<file path="src/rtl/video_pkg.sv">
// video_pkg: types and constants shared by the capture stage (video_in)
// and the display stage that reads the captured frame back.
//   video_in_state_t - capture FSM states
//   SEL_ALL          - Wishbone byte-select for full 32-bit writes
//   IMAGE_WIDTH/HEIGHT - nominal frame geometry shared with the display stage
package video_pkg;

    typedef enum logic [2:0] {
        IDLE,
        ARMED,
        CAPTURE,
        FLUSH,
        DRAIN,
        DONE
    } video_in_state_t;

    localparam logic [3:0] SEL_ALL      = 4'hF;
    localparam int         IMAGE_WIDTH  = 640;
    localparam int         IMAGE_HEIGHT = 480;

endpackage

</file>
<file path="src/rtl/video_in_word_fifo.sv">
// word_fifo: single-clock synchronous FIFO of 32-bit words.
//   p_clk, p_reset        - clock, synchronous active-high reset (empties FIFO)
//   push, push_data       - write request and data; ignored when full unless
//                           a pop happens in the same cycle
//   pop                   - remove the head word (ignored when empty)
//   head                  - current head word (valid when !empty)
//   full, empty           - occupancy flags
module word_fifo #(
    parameter int DEPTH = 16
) (
    input  logic        p_clk,
    input  logic        p_reset,
    input  logic        push,
    input  logic [31:0] push_data,
    input  logic        pop,
    output logic [31:0] head,
    output logic        full,
    output logic        empty
);

    localparam int AW = $clog2(DEPTH);

    logic [31:0] mem [DEPTH];
    // One extra pointer bit distinguishes full from empty.
    logic [AW:0] wr_ptr, rd_ptr;
    logic        do_push, do_pop;

    assign empty   = (wr_ptr == rd_ptr);
    assign full    = (wr_ptr[AW] != rd_ptr[AW]) && (wr_ptr[AW-1:0] == rd_ptr[AW-1:0]);
    assign do_pop  = pop && !empty;
    // A pop in the same cycle frees the slot, so a push onto a full FIFO is accepted.
    assign do_push = push && (!full || do_pop);
    assign head    = mem[rd_ptr[AW-1:0]];

    always_ff @(posedge p_clk) begin
        if (p_reset) begin
            wr_ptr <= '0;
            rd_ptr <= '0;
        end else begin
            if (do_push) wr_ptr <= wr_ptr + (AW+1)'(1);
            if (do_pop)  rd_ptr <= rd_ptr + (AW+1)'(1);
        end
    end

    always_ff @(posedge p_clk) begin
        if (do_push) mem[wr_ptr[AW-1:0]] <= push_data;
    end

endmodule

</file>
<file path="src/rtl/video_in.sv">
// video_in: camera capture stage. Packs 8-bit pixels (four per word, first
// pixel in bits [7:0]) and writes the words to RAM with Wishbone single
// writes starting at a base address latched at frame start. Pulses irq for
// one cycle once the whole frame is committed.
//   p_clk, p_reset            - clock, synchronous active-high reset
//   frame_valid, line_valid   - pixel qualifiers; pixel_in taken when both high
//   cfg_enable, cfg_base      - arm request and base address (sampled at frame start)
//   irq                       - one-cycle frame-done pulse
//   overflow, bus_err         - sticky status, cleared at the next captured frame start
//   frame_words               - words acked (ACK or ERR) for the last/current frame
//   p_wb_*                    - Wishbone master write port
module video_in
    import video_pkg::*;
#(
    parameter int          FIFO_DEPTH   = 16,
    parameter logic [31:0] DEFAULT_BASE = 32'h4100_0000
) (
    input  logic        p_clk,
    input  logic        p_reset,
    input  logic        frame_valid,
    input  logic        line_valid,
    input  logic [7:0]  pixel_in,
    input  logic        cfg_enable,
    input  logic [31:0] cfg_base,
    output logic        irq,
    output logic        overflow,
    output logic        bus_err,
    output logic [31:0] frame_words,
    output logic [31:0] p_wb_DAT_O,
    output logic [31:0] p_wb_ADR_O,
    output logic [3:0]  p_wb_SEL_O,
    output logic        p_wb_STB_O,
    output logic        p_wb_CYC_O,
    output logic        p_wb_WE_O,
    output logic        p_wb_LOCK_O,
    input  logic [31:0] p_wb_DAT_I,
    input  logic        p_wb_ACK_I,
    input  logic        p_wb_ERR_I,
    input  logic        p_wb_RTY_I
);

    video_in_state_t state, state_nxt;

    logic        fv_q;
    logic        frame_start, frame_end, capture_start, pix_take;
    logic [1:0]  pack_cnt;
    logic [31:0] pack_word;
    logic        push, pop;
    logic [31:0] push_data;
    logic        fifo_full, fifo_empty;
    logic [31:0] fifo_head;
    logic [31:0] wr_addr;
    logic        wb_cyc;
    logic        unused_dat_i;

    assign unused_dat_i  = ^p_wb_DAT_I;

    assign frame_start   = frame_valid && !fv_q;
    assign frame_end     = !frame_valid && fv_q;
    assign capture_start = (state == ARMED) && frame_start && cfg_enable;
    assign pix_take      = (state == CAPTURE) && frame_valid && line_valid;
    assign pop           = wb_cyc && (p_wb_ACK_I || p_wb_ERR_I);

    // Full word goes straight from the pixel input so it is pushed on the
    // fourth byte's cycle; a partial word at frame end relies on pack_word
    // having its unused upper bytes already zero.
    always_comb begin
        push      = 1'b0;
        push_data = pack_word;
        if (pix_take && pack_cnt == 2'd3) begin
            push      = 1'b1;
            push_data = {pixel_in, pack_word[23:0]};
        end else if (state == FLUSH && pack_cnt != 2'd0) begin
            push      = 1'b1;
        end
    end

    always_comb begin
        state_nxt = state;
        unique case (state)
            IDLE:    if (cfg_enable)               state_nxt = ARMED;
            ARMED:   if (capture_start)            state_nxt = CAPTURE;
            CAPTURE: if (frame_end)                state_nxt = FLUSH;
            FLUSH:                                 state_nxt = DRAIN;
            DRAIN:   if (fifo_empty && !wb_cyc)    state_nxt = DONE;
            DONE:    state_nxt = cfg_enable ? ARMED : IDLE;
            default:                               state_nxt = IDLE;
        endcase
    end

    // Capture side: FSM state, edge detect, byte packing, overflow flag.
    always_ff @(posedge p_clk) begin
        if (p_reset) begin
            state     <= IDLE;
            fv_q      <= 1'b0;
            pack_cnt  <= 2'd0;
            pack_word <= '0;
            overflow  <= 1'b0;
        end else begin
            state <= state_nxt;
            fv_q  <= frame_valid;
            if (capture_start) begin
                pack_cnt  <= 2'd0;
                pack_word <= '0;
                overflow  <= 1'b0;
            end else if (pix_take) begin
                if (pack_cnt == 2'd3) pack_word <= '0;
                else                  pack_word[{pack_cnt, 3'b000} +: 8] <= pixel_in;
                pack_cnt <= pack_cnt + 2'd1;
            end else if (state == FLUSH) begin
                pack_cnt  <= 2'd0;
                pack_word <= '0;
            end
            // Dropped words do not advance the address: the writer only
            // advances on words it actually sends.
            if (push && fifo_full && !pop) overflow <= 1'b1;
        end
    end

    // Wishbone writer: runs whenever there is a word and no open cycle.
    // Capture can only start from ARMED, where the FIFO is empty and the
    // writer idle, so the base latch never races an active write.
    always_ff @(posedge p_clk) begin
        if (p_reset) begin
            wb_cyc      <= 1'b0;
            p_wb_ADR_O  <= '0;
            p_wb_DAT_O  <= '0;
            wr_addr     <= DEFAULT_BASE;
            frame_words <= '0;
            bus_err     <= 1'b0;
        end else begin
            if (capture_start) begin
                wr_addr     <= cfg_base;
                frame_words <= '0;
                bus_err     <= 1'b0;
            end
            if (wb_cyc) begin
                if (p_wb_ACK_I || p_wb_ERR_I) begin
                    wb_cyc      <= 1'b0;
                    wr_addr     <= wr_addr + 32'd4;
                    frame_words <= frame_words + 32'd1;
                    if (p_wb_ERR_I) bus_err <= 1'b1;
                end else if (p_wb_RTY_I) begin
                    // Head stays in the FIFO; reissued after one idle cycle.
                    wb_cyc <= 1'b0;
                end
            end else if (!fifo_empty) begin
                wb_cyc     <= 1'b1;
                p_wb_ADR_O <= wr_addr;
                p_wb_DAT_O <= fifo_head;
            end
        end
    end

    assign p_wb_STB_O  = wb_cyc;
    assign p_wb_CYC_O  = wb_cyc;
    assign p_wb_WE_O   = wb_cyc;
    assign p_wb_SEL_O  = SEL_ALL;
    assign p_wb_LOCK_O = 1'b0;
    assign irq         = (state == DONE);

    word_fifo #(
        .DEPTH (FIFO_DEPTH)
    ) u_fifo (
        .p_clk     (p_clk),
        .p_reset   (p_reset),
        .push      (push),
        .push_data (push_data),
        .pop       (pop),
        .head      (fifo_head),
        .full      (fifo_full),
        .empty     (fifo_empty)
    );

endmodule

</file>
<file path="config.mk">
export PLATFORM = asap7
export DESIGN_NAME = video_in
export DESIGN_NICKNAME = d
export VERILOG_FILES = /design/src/rtl/video_pkg.sv /design/src/rtl/video_in_word_fifo.sv /design/src/rtl/video_in.sv
export SDC_FILE = /design/constraint.sdc
export NUM_CORES = 1
export LEC_CHECK = 0
export ABC_AREA = 1
export BUFFER_PORTS_ARGS = -buffer_cell BUFx4_ASAP7_75t_R
export CAP_MARGIN = 30
export CORE_MARGIN = 1.5
export CORE_UTILIZATION = 60
export CORNER = BC
export DETAILED_ROUTE_END_ITERATION = 6
export PLACE_DENSITY = 0.86
export SLEW_MARGIN = 30
export SYNTH_ARGS = -nofsm -noshare
export SYNTH_HDL_FRONTEND = slang
export SYNTH_HIERARCHICAL = 1
export SYNTH_MINIMUM_KEEP_SIZE = 0
export SYNTH_SLANG_ARGS = --single-unit
</file>
<file path="constraint.sdc">
# times in ps, capacitances in fF
create_clock -name p_clk -period 854 [get_ports p_clk]
set_clock_uncertainty 10 [all_clocks]
set_input_delay 42.7 -clock p_clk [delete_from_list [all_inputs] [get_ports p_clk]]
set_output_delay 42.7 -clock p_clk [all_outputs]
set_load 10 [all_outputs]
</file>
==> results.json, run 1 <==
{
  "p_leak_nw": 405,
  "wl_m3_mm": 6.49,
  "via_density": 8.03,
  "die_height_um": 34.2,
  "max-vdd-ir-drop_uv": 2620,
  "floorplan.io_pins": 187,
  "synth_warnings": 33,
  "regToRegStartpoint": "p_wb_CYC_O",
  "synth_area_um2": 585,
  "clock_buffer_depth": 3,
  "maxCapViolCount": 0,
  "finalCritPeriodShare_pct": 60.4,
  "grt_util_all_layers_pct": 12.6,
  "die_area_mm2": 0.00117,
  "ys_ff_latch": 687,
  "wl_m4_mm": 1.57,
  "syn-mean-instance-area_um2": 0.126,
  "synth-main-ff-cell": "DFFHQNx1_ASAP7_75t_R",
  "core_area_um2": 967,
  "final_hold_viol_count": 0,
  "clk_root_buffer_cell": "BUFx8_ASAP7_75t_R",
  "wl_m2_mm": 4.31,
  "drt_first_pass_iters": 5,
  "nFillCells": 4593,
  "crit_path_top_delay_cell": "DFFHQNx1_ASAP7_75t_R",
  "final_net_count": 4678,
  "cp-end-kind": "flop",
  "ys_seq_area_share_pct": 34.3,
  "detail-route-antenna-nets": 0,
  "power_mw": 2.31,
  "area_growth_syn_to_layout_pct": 2.33,
  "outcome": "finished, final reports clean",
  "tritoncts_clock_tree": "done",
  "cts_hold_buffers": 117,
  "floorplan.initialDensity_pct": 60.5,
  "buffer_count_from_post_cts_setup_fixing": 0,
  "core.rowCount": 115,
  "hold_slack_ps": 3.76,
  "ctsHtreeMaxLevel": 2,
  "clock_sink_count": 687,
  "crit_path_start_kind": "flop",
  "routedWlPerCell_um": 2.58,
  "cell_type_with_the_highest_occurrence_count_on_the_critical_path": "NAND2x2_ASAP7_75t_R",
  "finalMaxSlewViolations": 0,
  "fmax_mhz": 1940,
  "dp_hpwl_mm": 7.44,
  "clk_transition_reported_paths_ps": 17,
  "detailedPlace.worstSlack_ps": 379,
  "gp_routability_congestion": 0.580,
  "critical_path.max_fanout": 65,
  "maximum_number_of_pins_on_one_net_before_global_route_repair": 127,
  "ys_types": 46,
  "timing.final.crit_period_ps": 516,
  "power_per_cell_area_mw_per_mm2": 3860,
  "postLayoutCoreUtil_pct": 61.9,
  "cp-startpoint": "p_wb_CYC_O",
  "layout_setup_ws_ps": 338,
  "syn-instance-count": 4657,
  "number_of_global_route_vias_before_repair": 35500,
  "die_w_um": 34.2,
  "relSlewSlack_pct": 3.23,
  "global_route_wire_length_before_repair_mm": 19.4,
  "wirelength_mm": 12.7,
  "share_of_async_settable_or_async_resettable_flops_after_synthesis_pct": 0,
  "fin_setup_tns_ps": 0,
  "cp_cell_sequence": "INVx4, NAND2x2, INVx3, INVx1, AOI21x1, BUFx6f, NAND3x1, NAND2x2",
  "worstMarginPinSlew_ps": 310,
  "post_route_cells_drive_above_1_share_pct": 16.9,
  "worst_path_dominant_cell_family": "buffers and inverters",
  "io_buffer_count": 149,
  "cp.buffers_inverters": 4,
  "wp_data_required_ps": 912,
  "insertion_delay_ps": 75,
  "timing.hold.worst.class": "in -> reg",
  "post_cts_resize_count": 0,
  "first_iter_violations": 864,
  "critical_path.max_stage_delay_ps": 74,
  "cts-buffers-inserted": 37,
  "drt_drc_violations_left": 0,
  "dr_total_vias": 39400,
  "crit_type": "reg -> reg",
  "reg2reg_slack_ps": 338,
  "hold_path.startpoint": "pixel_in[3]",
  "timing.critical_path.arrival_ps": 574,
  "num_antenna_cells": 0,
  "grt_remaining_overflow": 0,
  "rsz0062_at_grt": "no",
  "timing.final.setup_violations": 0
}
through the flow:
step                cell area (um^2)  std cells
finish                           599       4912
global route                     599       4912
CTS                              598       4911
detailed placement               573       4729
global placement                 570       4719
floorplan                        585       4660
routing by layer:
metal | track usage, % | share of wire (%)
M2 | 29.8 | 34
M3 | 27.3 | 51
M4 | 1.82 | 12
M5 | 1.91 | 2.3
M6 | 0 | 0.039
M7 | 0 | 0
area by class of cell:
type / instances / area [um^2] / area share, %
clock buffers: 57 / 15.5 / 2.58
well taps: 288 / 8.40 / 1.40
multi-input cells: 2921 / 313 / 52.4
repair buffers: 326 / 31.9 / 5.33
flip-flops and latches: 687 / 200 / 33.5
tie cells: 5 / 0.219 / 0.0365
clock inverters: 8 / 1.09 / 0.183
inverters: 620 / 27.6 / 4.61
sequential cells by signal, summed over array words and instances, names as in the netlist, named ones only:
signal,cells
bus_err,1
frame_words,32
fv_q,1
overflow,1
p_wb_ADR_O,32
p_wb_CYC_O,1
p_wb_DAT_O,32
pack_cnt,2
pack_word,24
state,3
u_fifo/mem,512
u_fifo/rd_ptr,5
u_fifo/wr_ptr,5
wr_addr,32
power by group:
group | leakage [nW] | internal [mW] | switching (mW) | total (mW)
combinational | 281 | 0.0402 | 0.0667 | 0.107
sequential | 108 | 1.22 | 0.00931 | 1.23
clock | 16.0 | 0.516 | 0.454 | 0.970
final timing paths:
kind / endpoint / cells past startpoint
min: pack_word[3] / 5
min reg2reg: u_fifo/mem[15][17] / 1
max reg2reg: u_fifo/mem[0][6] / 8
max: u_fifo/mem[0][6] / 8
logic make-up (layout without fill, tap and decap cells):
kind of cell | Yosys count | in the layout | share of synthesized area (%)
buf+inv | 1047 | 1011 | 12.1
simple gates | 1459 | 1459 | 27.3
other cells | 2 | 5 | 0.0150
flops | 687 | 687 | 34.3
xor+xnor | 11 | 11 | 0.307
compound gates | 1451 | 1451 | 26.0
tightest hold or removal path: cells and delay by family:
family	cells	cell delay (ps)
buffers and inverters	3	37
and+or+nand+nor	1	13
AOI/OAI and AO/OA	1	7
synth_stat cells, types with 3 or more instances:
master	count	area share [%]
NOR2x1_ASAP7_75t_R	277	4.1
INVx2_ASAP7_75t_R	8	0.080
XNOR2x2_ASAP7_75t_R	3	0.082
BUFx3_ASAP7_75t_R	35	0.52
AOI21x1_ASAP7_75t_R	197	3.9
BUFx2_ASAP7_75t_R	292	3.6
OR2x2_ASAP7_75t_R	3	0.045
AO22x1_ASAP7_75t_R	7	0.16
DFFHQNx1_ASAP7_75t_R	687	34
XOR2x2_ASAP7_75t_R	6	0.16
AOI211x1_ASAP7_75t_R	6	0.18
AND3x1_ASAP7_75t_R	110	1.6
AO21x1_ASAP7_75t_R	538	8.0
BUFx4_ASAP7_75t_R	12	0.21
AOI22x1_ASAP7_75t_R	7	0.17
NAND2x1_ASAP7_75t_R	522	7.8
OA21x2_ASAP7_75t_R	224	3.9
OR4x1_ASAP7_75t_R	17	0.30
INVx1_ASAP7_75t_R	610	4.6
NAND2x2_ASAP7_75t_R	12	0.30
AND3x2_ASAP7_75t_R	3	0.052
OAI21x1_ASAP7_75t_R	428	8.5
OAI22x1_ASAP7_75t_R	33	0.82
AND2x2_ASAP7_75t_R	91	1.4
BUFx6f_ASAP7_75t_R	31	0.77
AND4x1_ASAP7_75t_R	4	0.070
BUFx5_ASAP7_75t_R	8	0.16
NOR3x1_ASAP7_75t_R	5	0.14
NOR2x2_ASAP7_75t_R	6	0.15
OA211x2_ASAP7_75t_R	5	0.10
BUFx12f_ASAP7_75t_R	48	2.2
NAND3x1_ASAP7_75t_R	403	11
cells in the final DEF (no fill, tap or decap), types with 12 or more instances in the layout:
cell	n
AND2x2_ASAP7_75t_R	91
AND3x1_ASAP7_75t_R	110
AO21x1_ASAP7_75t_R	538
AOI21x1_ASAP7_75t_R	197
BUFx16f_ASAP7_75t_R	41
BUFx2_ASAP7_75t_R	121
BUFx3_ASAP7_75t_R	37
BUFx4_ASAP7_75t_R	149
BUFx6f_ASAP7_75t_R	13
DFFHQNx1_ASAP7_75t_R	684
INVx1_ASAP7_75t_R	592
INVx2_ASAP7_75t_R	24
NAND2x1_ASAP7_75t_R	522
NAND2x2_ASAP7_75t_R	12
NAND3x1_ASAP7_75t_R	403
NOR2x1_ASAP7_75t_R	276
OA21x2_ASAP7_75t_R	224
OAI21x1_ASAP7_75t_R	428
OAI22x1_ASAP7_75t_R	33
OR4x1_ASAP7_75t_R	17
Power figures use the tool's default switching activity.
==> run 2: changes to the inputs <==
--- a/config.mk
+++ b/config.mk
@@ -5,14 +5,14 @@
 export SDC_FILE = /design/constraint.sdc
 export NUM_CORES = 1
 export LEC_CHECK = 0
-export ABC_AREA = 1
+export ABC_AREA = 0
 export BUFFER_PORTS_ARGS = -buffer_cell BUFx4_ASAP7_75t_R
 export CAP_MARGIN = 30
 export CORE_MARGIN = 1.5
-export CORE_UTILIZATION = 60
+export CORE_UTILIZATION = 56
 export CORNER = BC
 export DETAILED_ROUTE_END_ITERATION = 6
-export PLACE_DENSITY = 0.86
+export PLACE_DENSITY = 0.85
 export SLEW_MARGIN = 30
 export SYNTH_ARGS = -nofsm -noshare
 export SYNTH_HDL_FRONTEND = slang
==> constraint.sdc (replaced) <==
# times in ps, capacitances in fF
create_clock -name p_clk -period 440 [get_ports p_clk]
set_clock_uncertainty 10 [all_clocks]
set_input_delay 22 -clock p_clk [delete_from_list [all_inputs] [get_ports p_clk]]
set_output_delay 22 -clock p_clk [all_outputs]
set_load 10 [all_outputs]
==> run 2 against run 1 <==
Effect of this change:
- core utilization decreased by 2.1 points
- non-clock buffer count increased by 45
- critical path depth increased by 3
- sequential power increased by 99%
- combinational power increased to 2.5 times the previous value
- largest cell class unchanged
- cell area decreased by 16%
- synthesized cell count decreased by 20%
- final cell count decreased by 17%
- synthesized area decreased by 18%
- clock power increased by 81%
==> results.json, run 2 <==
{
  "outcome": "finished, final reports clean",
  "post_cts_resize_count": 0,
  "clock_buffer_depth": 3,
  "top_cells_by_area_in_the_synthesized_netlist": "DFFHQNx1_ASAP7_75t_R, NAND2x1_ASAP7_75t_R, OA21x2_ASAP7_75t_R",
  "finalCritPeriodShare_pct": 90.8,
  "grt_remaining_overflow": 0,
  "postLayoutCoreUtil_pct": 59.8,
  "wl_m4_mm": 1.44,
  "rsz0062_at_grt": "no",
  "cp-startpoint": "state[0]",
  "final_hold_viol_count": 0,
  "die_w_um": 32.2,
  "tritoncts_clock_tree": "done",
  "io_buffer_count": 149,
  "worst_path_dominant_cell_family": "simple AND/OR/NAND/NOR gates",
  "via_density": 8.17,
  "global_route_wire_length_before_repair_mm": 15.7,
  "cts-buffers-inserted": 36,
  "clk_root_buffer_cell": "BUFx8_ASAP7_75t_R",
  "ys_types": 47,
  "cp_cell_sequence": "INVx1, OR5x1, NOR2x1, OR2x2, INVx1, OR3x1, AOI21x1, BUFx3, NAND2x1, BUFx3, AO21x1",
  "gp_routability_congestion": 0.574,
  "path_depth": 11,
  "die_area_mm2": 0.00104,
  "crit_path_start_kind": "flop",
  "wp_data_required_ps": 495,
  "synth_most_common_cell": "NAND2x1_ASAP7_75t_R",
  "drt_first_pass_iters": 4,
  "dp_hpwl_mm": 6.21,
  "routedWlPerCell_um": 2.54,
  "finish.instance_area_um2": 504,
  "max-vdd-ir-drop_uv": 4520,
  "wl_m2_mm": 3.81,
  "number_of_global_route_vias_before_repair": 29300,
  "synth-main-ff-cell": "DFFHQNx1_ASAP7_75t_R",
  "core_area_um2": 842,
  "core.rowCount": 107,
  "crit_type": "reg -> reg",
  "critical_path.max_fanout": 24,
  "fmax_mhz": 2500,
  "clock_sink_count": 687,
  "finalMaxSlewViolations": 0,
  "drt_drc_violations_left": 0,
  "syn-instance-count": 3724,
  "synth_area_leader": "DFFHQNx1_ASAP7_75t_R",
  "relSlewSlack_pct": 37.5,
  "worst-r2r-cell-count": 11,
  "most_frequent_standard_cell_in_the_layout_excluding_fill_and_tap_cells": "NAND2x1_ASAP7_75t_R",
  "crit_path_top_delay_cell": "OR5x1_ASAP7_75t_R",
  "power_mw": 4.49,
  "ys_ff_latch": 687,
  "layoutNonFillerInstCount": 4096,
  "wl_m3_mm": 4.97,
  "grt_util_all_layers_pct": 11.6,
  "timing.hold.worst.class": "in -> reg",
  "dr_total_vias": 33500,
  "maxCapViolCount": 0,
  "wirelength_mm": 10.4,
  "synth_area_um2": 477,
  "detail-route-antenna-nets": 0,
  "floorplan.initialDensity_pct": 56.6,
  "power_per_cell_area_mw_per_mm2": 8910,
  "ys_seq_area_share_pct": 42.0,
  "regToRegStartpoint": "state[0]",
  "clk_transition_reported_paths_ps": 15,
  "num_antenna_cells": 0,
  "cp-end-kind": "flop",
  "number_of_instances_on_the_worst_hold_path": 6,
  "insertion_delay_ps": 75,
  "placed_area_um2": 477,
  "final_net_count": 3882,
  "fin_setup_tns_ps": 0,
  "post_route_cells_drive_above_1_share_pct": 36.2,
  "ctsHtreeMaxLevel": 2,
  "timing.critical_path.arrival_ps": 455,
  "synth.cells.most_frequent": "NAND2x1_ASAP7_75t_R, DFFHQNx1_ASAP7_75t_R, OA21x2_ASAP7_75t_R",
  "layout_common_cells": "NAND2x1_ASAP7_75t_R, DFFHQNx1_ASAP7_75t_R, OA21x2_ASAP7_75t_R",
  "share_of_async_settable_or_async_resettable_flops_after_synthesis_pct": 0,
  "worstMarginPinSlew_ps": 200,
  "syn-mean-instance-area_um2": 0.128,
  "timing.final.setup_violations": 0,
  "post-synth-top-area-fraction_pct": 42.0,
  "die_height_um": 32.2,
  "timing.final.crit_period_ps": 400,
  "synth_warnings": 33,
  "nFillCells": 3886,
  "place_inst": 3877,
  "maximum_number_of_pins_on_one_net_before_global_route_repair": 111,
  "floorplan.io_pins": 187,
  "largest_reg_flops": 512,
  "area_growth_syn_to_layout_pct": 5.62,
  "critical_path.max_stage_delay_ps": 63,
  "p_leak_nw": 357,
  "hold_path.startpoint": "p_reset",
  "first_iter_violations": 970,
  "cp.buffers_inverters": 4
}
==> run 2: changes by cell type after synthesis, moves of 196 or more <==
cell	previous run	this run
OAI21x1_ASAP7_75t_R	428	15
AO21x1_ASAP7_75t_R	538	128
NAND3x1_ASAP7_75t_R	403	2
OA211x2_ASAP7_75t_R	5	342
NOR2x1_ASAP7_75t_R	277	31
OA21x2_ASAP7_75t_R	224	460
NAND2x1_ASAP7_75t_R	522	718
==> run 2: cells by family (layout without fill, tap and decap cells) <==
group                     count (synthesis)  count (layout)  synth area share, %
and+or+nand+nor                        1204            1204                 22.7
AOI/OAI and AO/OA                      1057            1057                 24.2
buffers and inverters                   756             857                 10.5
DFF                                     687             687                 42.0
xor gates and xnor gates                 18              18                0.612
other                                     2               5               0.0183
==> run 2: final timing paths <==
path | slack (ps) | to
worst max-delay path | 40 | u_fifo/mem[3][8]
worst min-delay path | 4 | u_fifo/wr_ptr[0]
worst max register to register | 40 | u_fifo/mem[3][8]
worst min register to register | 28 | frame_words[30]
==> run 2: report_power, final <==
part | switching, mW | internal (mW) | total [mW]
combinational | 0.104 | 0.166 | 0.270
sequential | 0.0540 | 2.40 | 2.45
clock | 0.842 | 0.922 | 1.76
total | 1.00 | 3.48 | 4.49
==> run 2: layout make-up <==
| cell class | instances | area (um^2) | share of cell area, % |
|---|---|---|---|
| clock buffers | 58 | 14.5 | 2.87 |
| repair buffers | 371 | 34.5 | 6.86 |
| multi-input cells | 2279 | 227 | 45.0 |
| tie cells | 5 | 0.219 | 0.0434 |
| flip-flops and latches | 687 | 200 | 39.8 |
| clock inverters | 6 | 1.02 | 0.203 |
| inverters | 422 | 18.5 | 3.67 |
| well taps | 268 | 7.81 | 1.55 |
==> run 2: tightest hold or removal path, cell delays in order <==
cell                 delay (ps)
BUFx2_ASAP7_75t_R            10
BUFx2_ASAP7_75t_R            11
BUFx4_ASAP7_75t_R            21
INVx1_ASAP7_75t_R            17
OAI21x1_ASAP7_75t_R           8
AOI21x1_ASAP7_75t_R           6
==> run 2: what timing repair did <==
action,4_1_cts,5_1_grt
hold endpoints to repair,203,0
setup buffers,0,0
hold buffers,154,0
==> run 2: stage by stage <==
stage	hold slack [ps]	setup WS, ps
global route	0.490	31.7
floorplan	14.9	103
finish	4.21	40.3
detailed placement	27.3	53.4
CTS	0.0608	48.2
global placement	27.3	54.4
==> run 2: layer usage <==
metal | track usage, % | vias up | share of wire, %
M1 | - | 12700 | -
M2 | 28.2 | 18100 | 37
M3 | 23.4 | 2518 | 48
M4 | 2.90 | 184 | 14
M5 | 1.63 | 6 | 1.9
M6 | 0 | 0 | 0.12
M7 | 0 | - | 0
==> run 3: changes to the inputs <==
--- a/config.mk
+++ b/config.mk
@@ -7,11 +7,12 @@
 export LEC_CHECK = 0
 export ABC_AREA = 0
 export BUFFER_PORTS_ARGS = -buffer_cell BUFx4_ASAP7_75t_R
-export CAP_MARGIN = 30
+export CAP_MARGIN = 10
 export CORE_MARGIN = 1.5
 export CORE_UTILIZATION = 56
 export CORNER = BC
 export DETAILED_ROUTE_END_ITERATION = 6
+export MAX_ROUTING_LAYER = M5
 export PLACE_DENSITY = 0.85
 export SLEW_MARGIN = 30
 export SYNTH_ARGS = -nofsm -noshare
==> run 3 against run 2 <==
Effect of this change:
- critical path depth shrank 1
- sequential cell count is the same
- non-clock buffer count rose by 3
- sequential power barely moved
- core utilization hardly changed
- final cell count is essentially flat
- hold slack got worse by 1.8 ps
- power decreased by 0.50%
- worst setup slack gained 9.2 ps
- critical endpoint is now u_fifo/mem[6][16]
- largest power group unchanged
==> results.json, run 3 (synthesized netlist as in run 2, its figures left out) <==
{
  "grt_util_all_layers_pct": 15.2,
  "ctsHtreeMaxLevel": 2,
  "regToRegStartpoint": "state[0]",
  "hold_path.startpoint": "cfg_base[19]",
  "floorplan.io_pins": 187,
  "layout_common_cells": "NAND2x1_ASAP7_75t_R, DFFHQNx1_ASAP7_75t_R, OA21x2_ASAP7_75t_R",
  "grt_most_used_layer": "M2",
  "timing.rr.end": "u_fifo/mem[6][16]",
  "gr_layer_usage_m4_pct": 2.45,
  "detailedPlace.worstSlack_ps": 64.2,
  "die_area_mm2": 0.00104,
  "rsz0062_at_grt": "no",
  "relSlewSlack_pct": 49.0,
  "final_net_count": 3885,
  "post_cts_resize_count": 0,
  "critical_path.max_fanout": 36,
  "layout_setup_ws_ps": 49.5,
  "wirelength_mm": 10.4,
  "fin_setup_tns_ps": 0,
  "die_w_um": 32.2,
  "max-vdd-ir-drop_uv": 5060,
  "seq_power_share_pct": 54.9,
  "min_delay_worst_endpoint": "wr_addr[19]",
  "power_per_cell_area_mw_per_mm2": 8870,
  "finish.instance_area_um2": 503,
  "wp_data_required_ps": 491,
  "clock_buffer_depth": 3,
  "finalMaxSlewViolations": 0,
  "core.rowCount": 107,
  "finalCritPeriodShare_pct": 88.8,
  "p_leak_nw": 356,
  "largest_reg_flops": 512,
  "p_int_mw": 3.43,
  "gp_routability_congestion": 0.632,
  "drt_drc_violations_left": 0,
  "reg2reg_slack_ps": 49,
  "placed_area_um2": 477,
  "number_of_global_route_vias_before_repair": 29400,
  "number_of_instances_on_the_worst_hold_path": 6,
  "routedWlPerCell_um": 2.55,
  "p_sw_share_pct": 23.1,
  "post_route_cells_drive_above_1_share_pct": 36.2,
  "power_mw": 4.46,
  "timing.critical_path.arrival_ps": 441,
  "crit_path_start_kind": "flop",
  "hold_slack_ps": 2.38,
  "via_density": 8.20,
  "groute.layer.m2.usage_pct": 28.9,
  "buffer_count_from_post_cts_setup_fixing": 0,
  "power.combinational.fraction_pct": 6.0,
  "dp_hpwl_mm": 6.27,
  "maxCapViolCount": 0,
  "global_route_wire_length_before_repair_mm": 15.9,
  "area_growth_syn_to_layout_pct": 5.57,
  "cts-buffers-inserted": 36,
  "timing.final.crit_period_ps": 391,
  "worstMarginPinSlew_ps": 163,
  "clk_root_buffer_cell": "BUFx8_ASAP7_75t_R",
  "floorplan.initialDensity_pct": 56.6,
  "clockPowerShare_pct": 39.1,
  "dr_total_vias": 33600,
  "drt_first_pass_iters": 4,
  "timing.final.setup_violations": 0,
  "clock_sink_count": 687,
  "use_m3_pct": 23.7,
  "tritoncts_clock_tree": "done",
  "fmax_mhz": 2560,
  "place_inst": 3881,
  "outcome": "finished, final reports clean",
  "first_iter_violations": 954,
  "clk_transition_reported_paths_ps": 21,
  "insertion_delay_ps": 76,
  "worst-r2r-cell-count": 10,
  "die_height_um": 32.2,
  "grt_remaining_overflow": 0,
  "total_switching_power_mw": 1.03,
  "timing.hold.worst.class": "in -> reg",
  "most_frequent_standard_cell_in_the_layout_excluding_fill_and_tap_cells": "NAND2x1_ASAP7_75t_R",
  "crit_type": "reg -> reg",
  "postLayoutCoreUtil_pct": 59.7,
  "cp-end-kind": "flop",
  "core_area_um2": 842,
  "num_antenna_cells": 0,
  "detail-route-antenna-nets": 0,
  "final_hold_viol_count": 0,
  "layoutNonFillerInstCount": 4099,
  "maximum_number_of_pins_on_one_net_before_global_route_repair": 70,
  "io_buffer_count": 149
}
## run 3: cell count changes in the layout (fill, tap and decap cells not counted), sizes merged
cell	change
BUF	-6
INV	+9
## run 3: worst max-delay path by stage
stage | start | to | slack (ps) | cells past startpoint
6_report | state[0] | u_fifo/mem[6][16] | 49 | 10
5_1_grt | state[0] | u_fifo/mem[6][17] | 38 | 10
4_1_cts | state[0] | u_fifo/mem[6][16] | 65 | 10
3_5_place_dp | state[0] | u_fifo/mem[6][18] | 64 | 10
3_3_place_gp | state[0] | u_fifo/mem[6][14] | 74 | 10
2_1_floorplan | state[2] | u_fifo/mem[15][14] | 103 | 13
## run 3: worst max-delay path, stage by stage (launching register included)
cell,delay [ps]
DFFHQNx1_ASAP7_75t_R,57
INVx1_ASAP7_75t_R,26
OR5x1_ASAP7_75t_R,41
NOR2x1_ASAP7_75t_R,12
OR2x2_ASAP7_75t_R,20
INVx1_ASAP7_75t_R,24
OR5x1_ASAP7_75t_R,36
AO21x2_ASAP7_75t_R,39
BUFx6f_ASAP7_75t_R,29
NAND2x1_ASAP7_75t_R,22
OA21x2_ASAP7_75t_R,18
## run 3: repair_timing
item                                    in CTS  in global routing
hold endpoints to repair                   199                  0
hold buffers                               154                  0
endpoints found under the setup margin       0                  0
## run 3: cell type report
cell class | instances | area (um^2)
fillers | 3862 | 339
multi-input cells | 2279 | 227
flip-flops and latches | 687 | 200
repair buffers | 374 | 34.6
inverters | 422 | 18.5
clock buffers | 49 | 13.3
well taps | 268 | 7.81
clock inverters | 15 | 1.97
tie cells | 5 | 0.219
## run 3: layer usage
layer	wire [um]	part of all wire, %	vias to the layer above
M7	0	0	-
M6	0	0	0
M5	183	1.8	0
M4	1410	13	188
M3	4990	48	2598
M2	3860	37	18100
M1	-	-	12700
## run 3: power groups by stage
| stage | sequential, mW | combinational, mW | clock, mW |
|---|---|---|---|
| after floorplan | 2.52 | 0.212 | 0 |
| after global placement | 2.53 | 0.236 | 0 |
| after detailed placement | 2.53 | 0.239 | 0 |
| after CTS | 2.45 | 0.267 | 1.74 |
| after global routing | 2.45 | 0.280 | 1.80 |
| final | 2.45 | 0.270 | 1.74 |
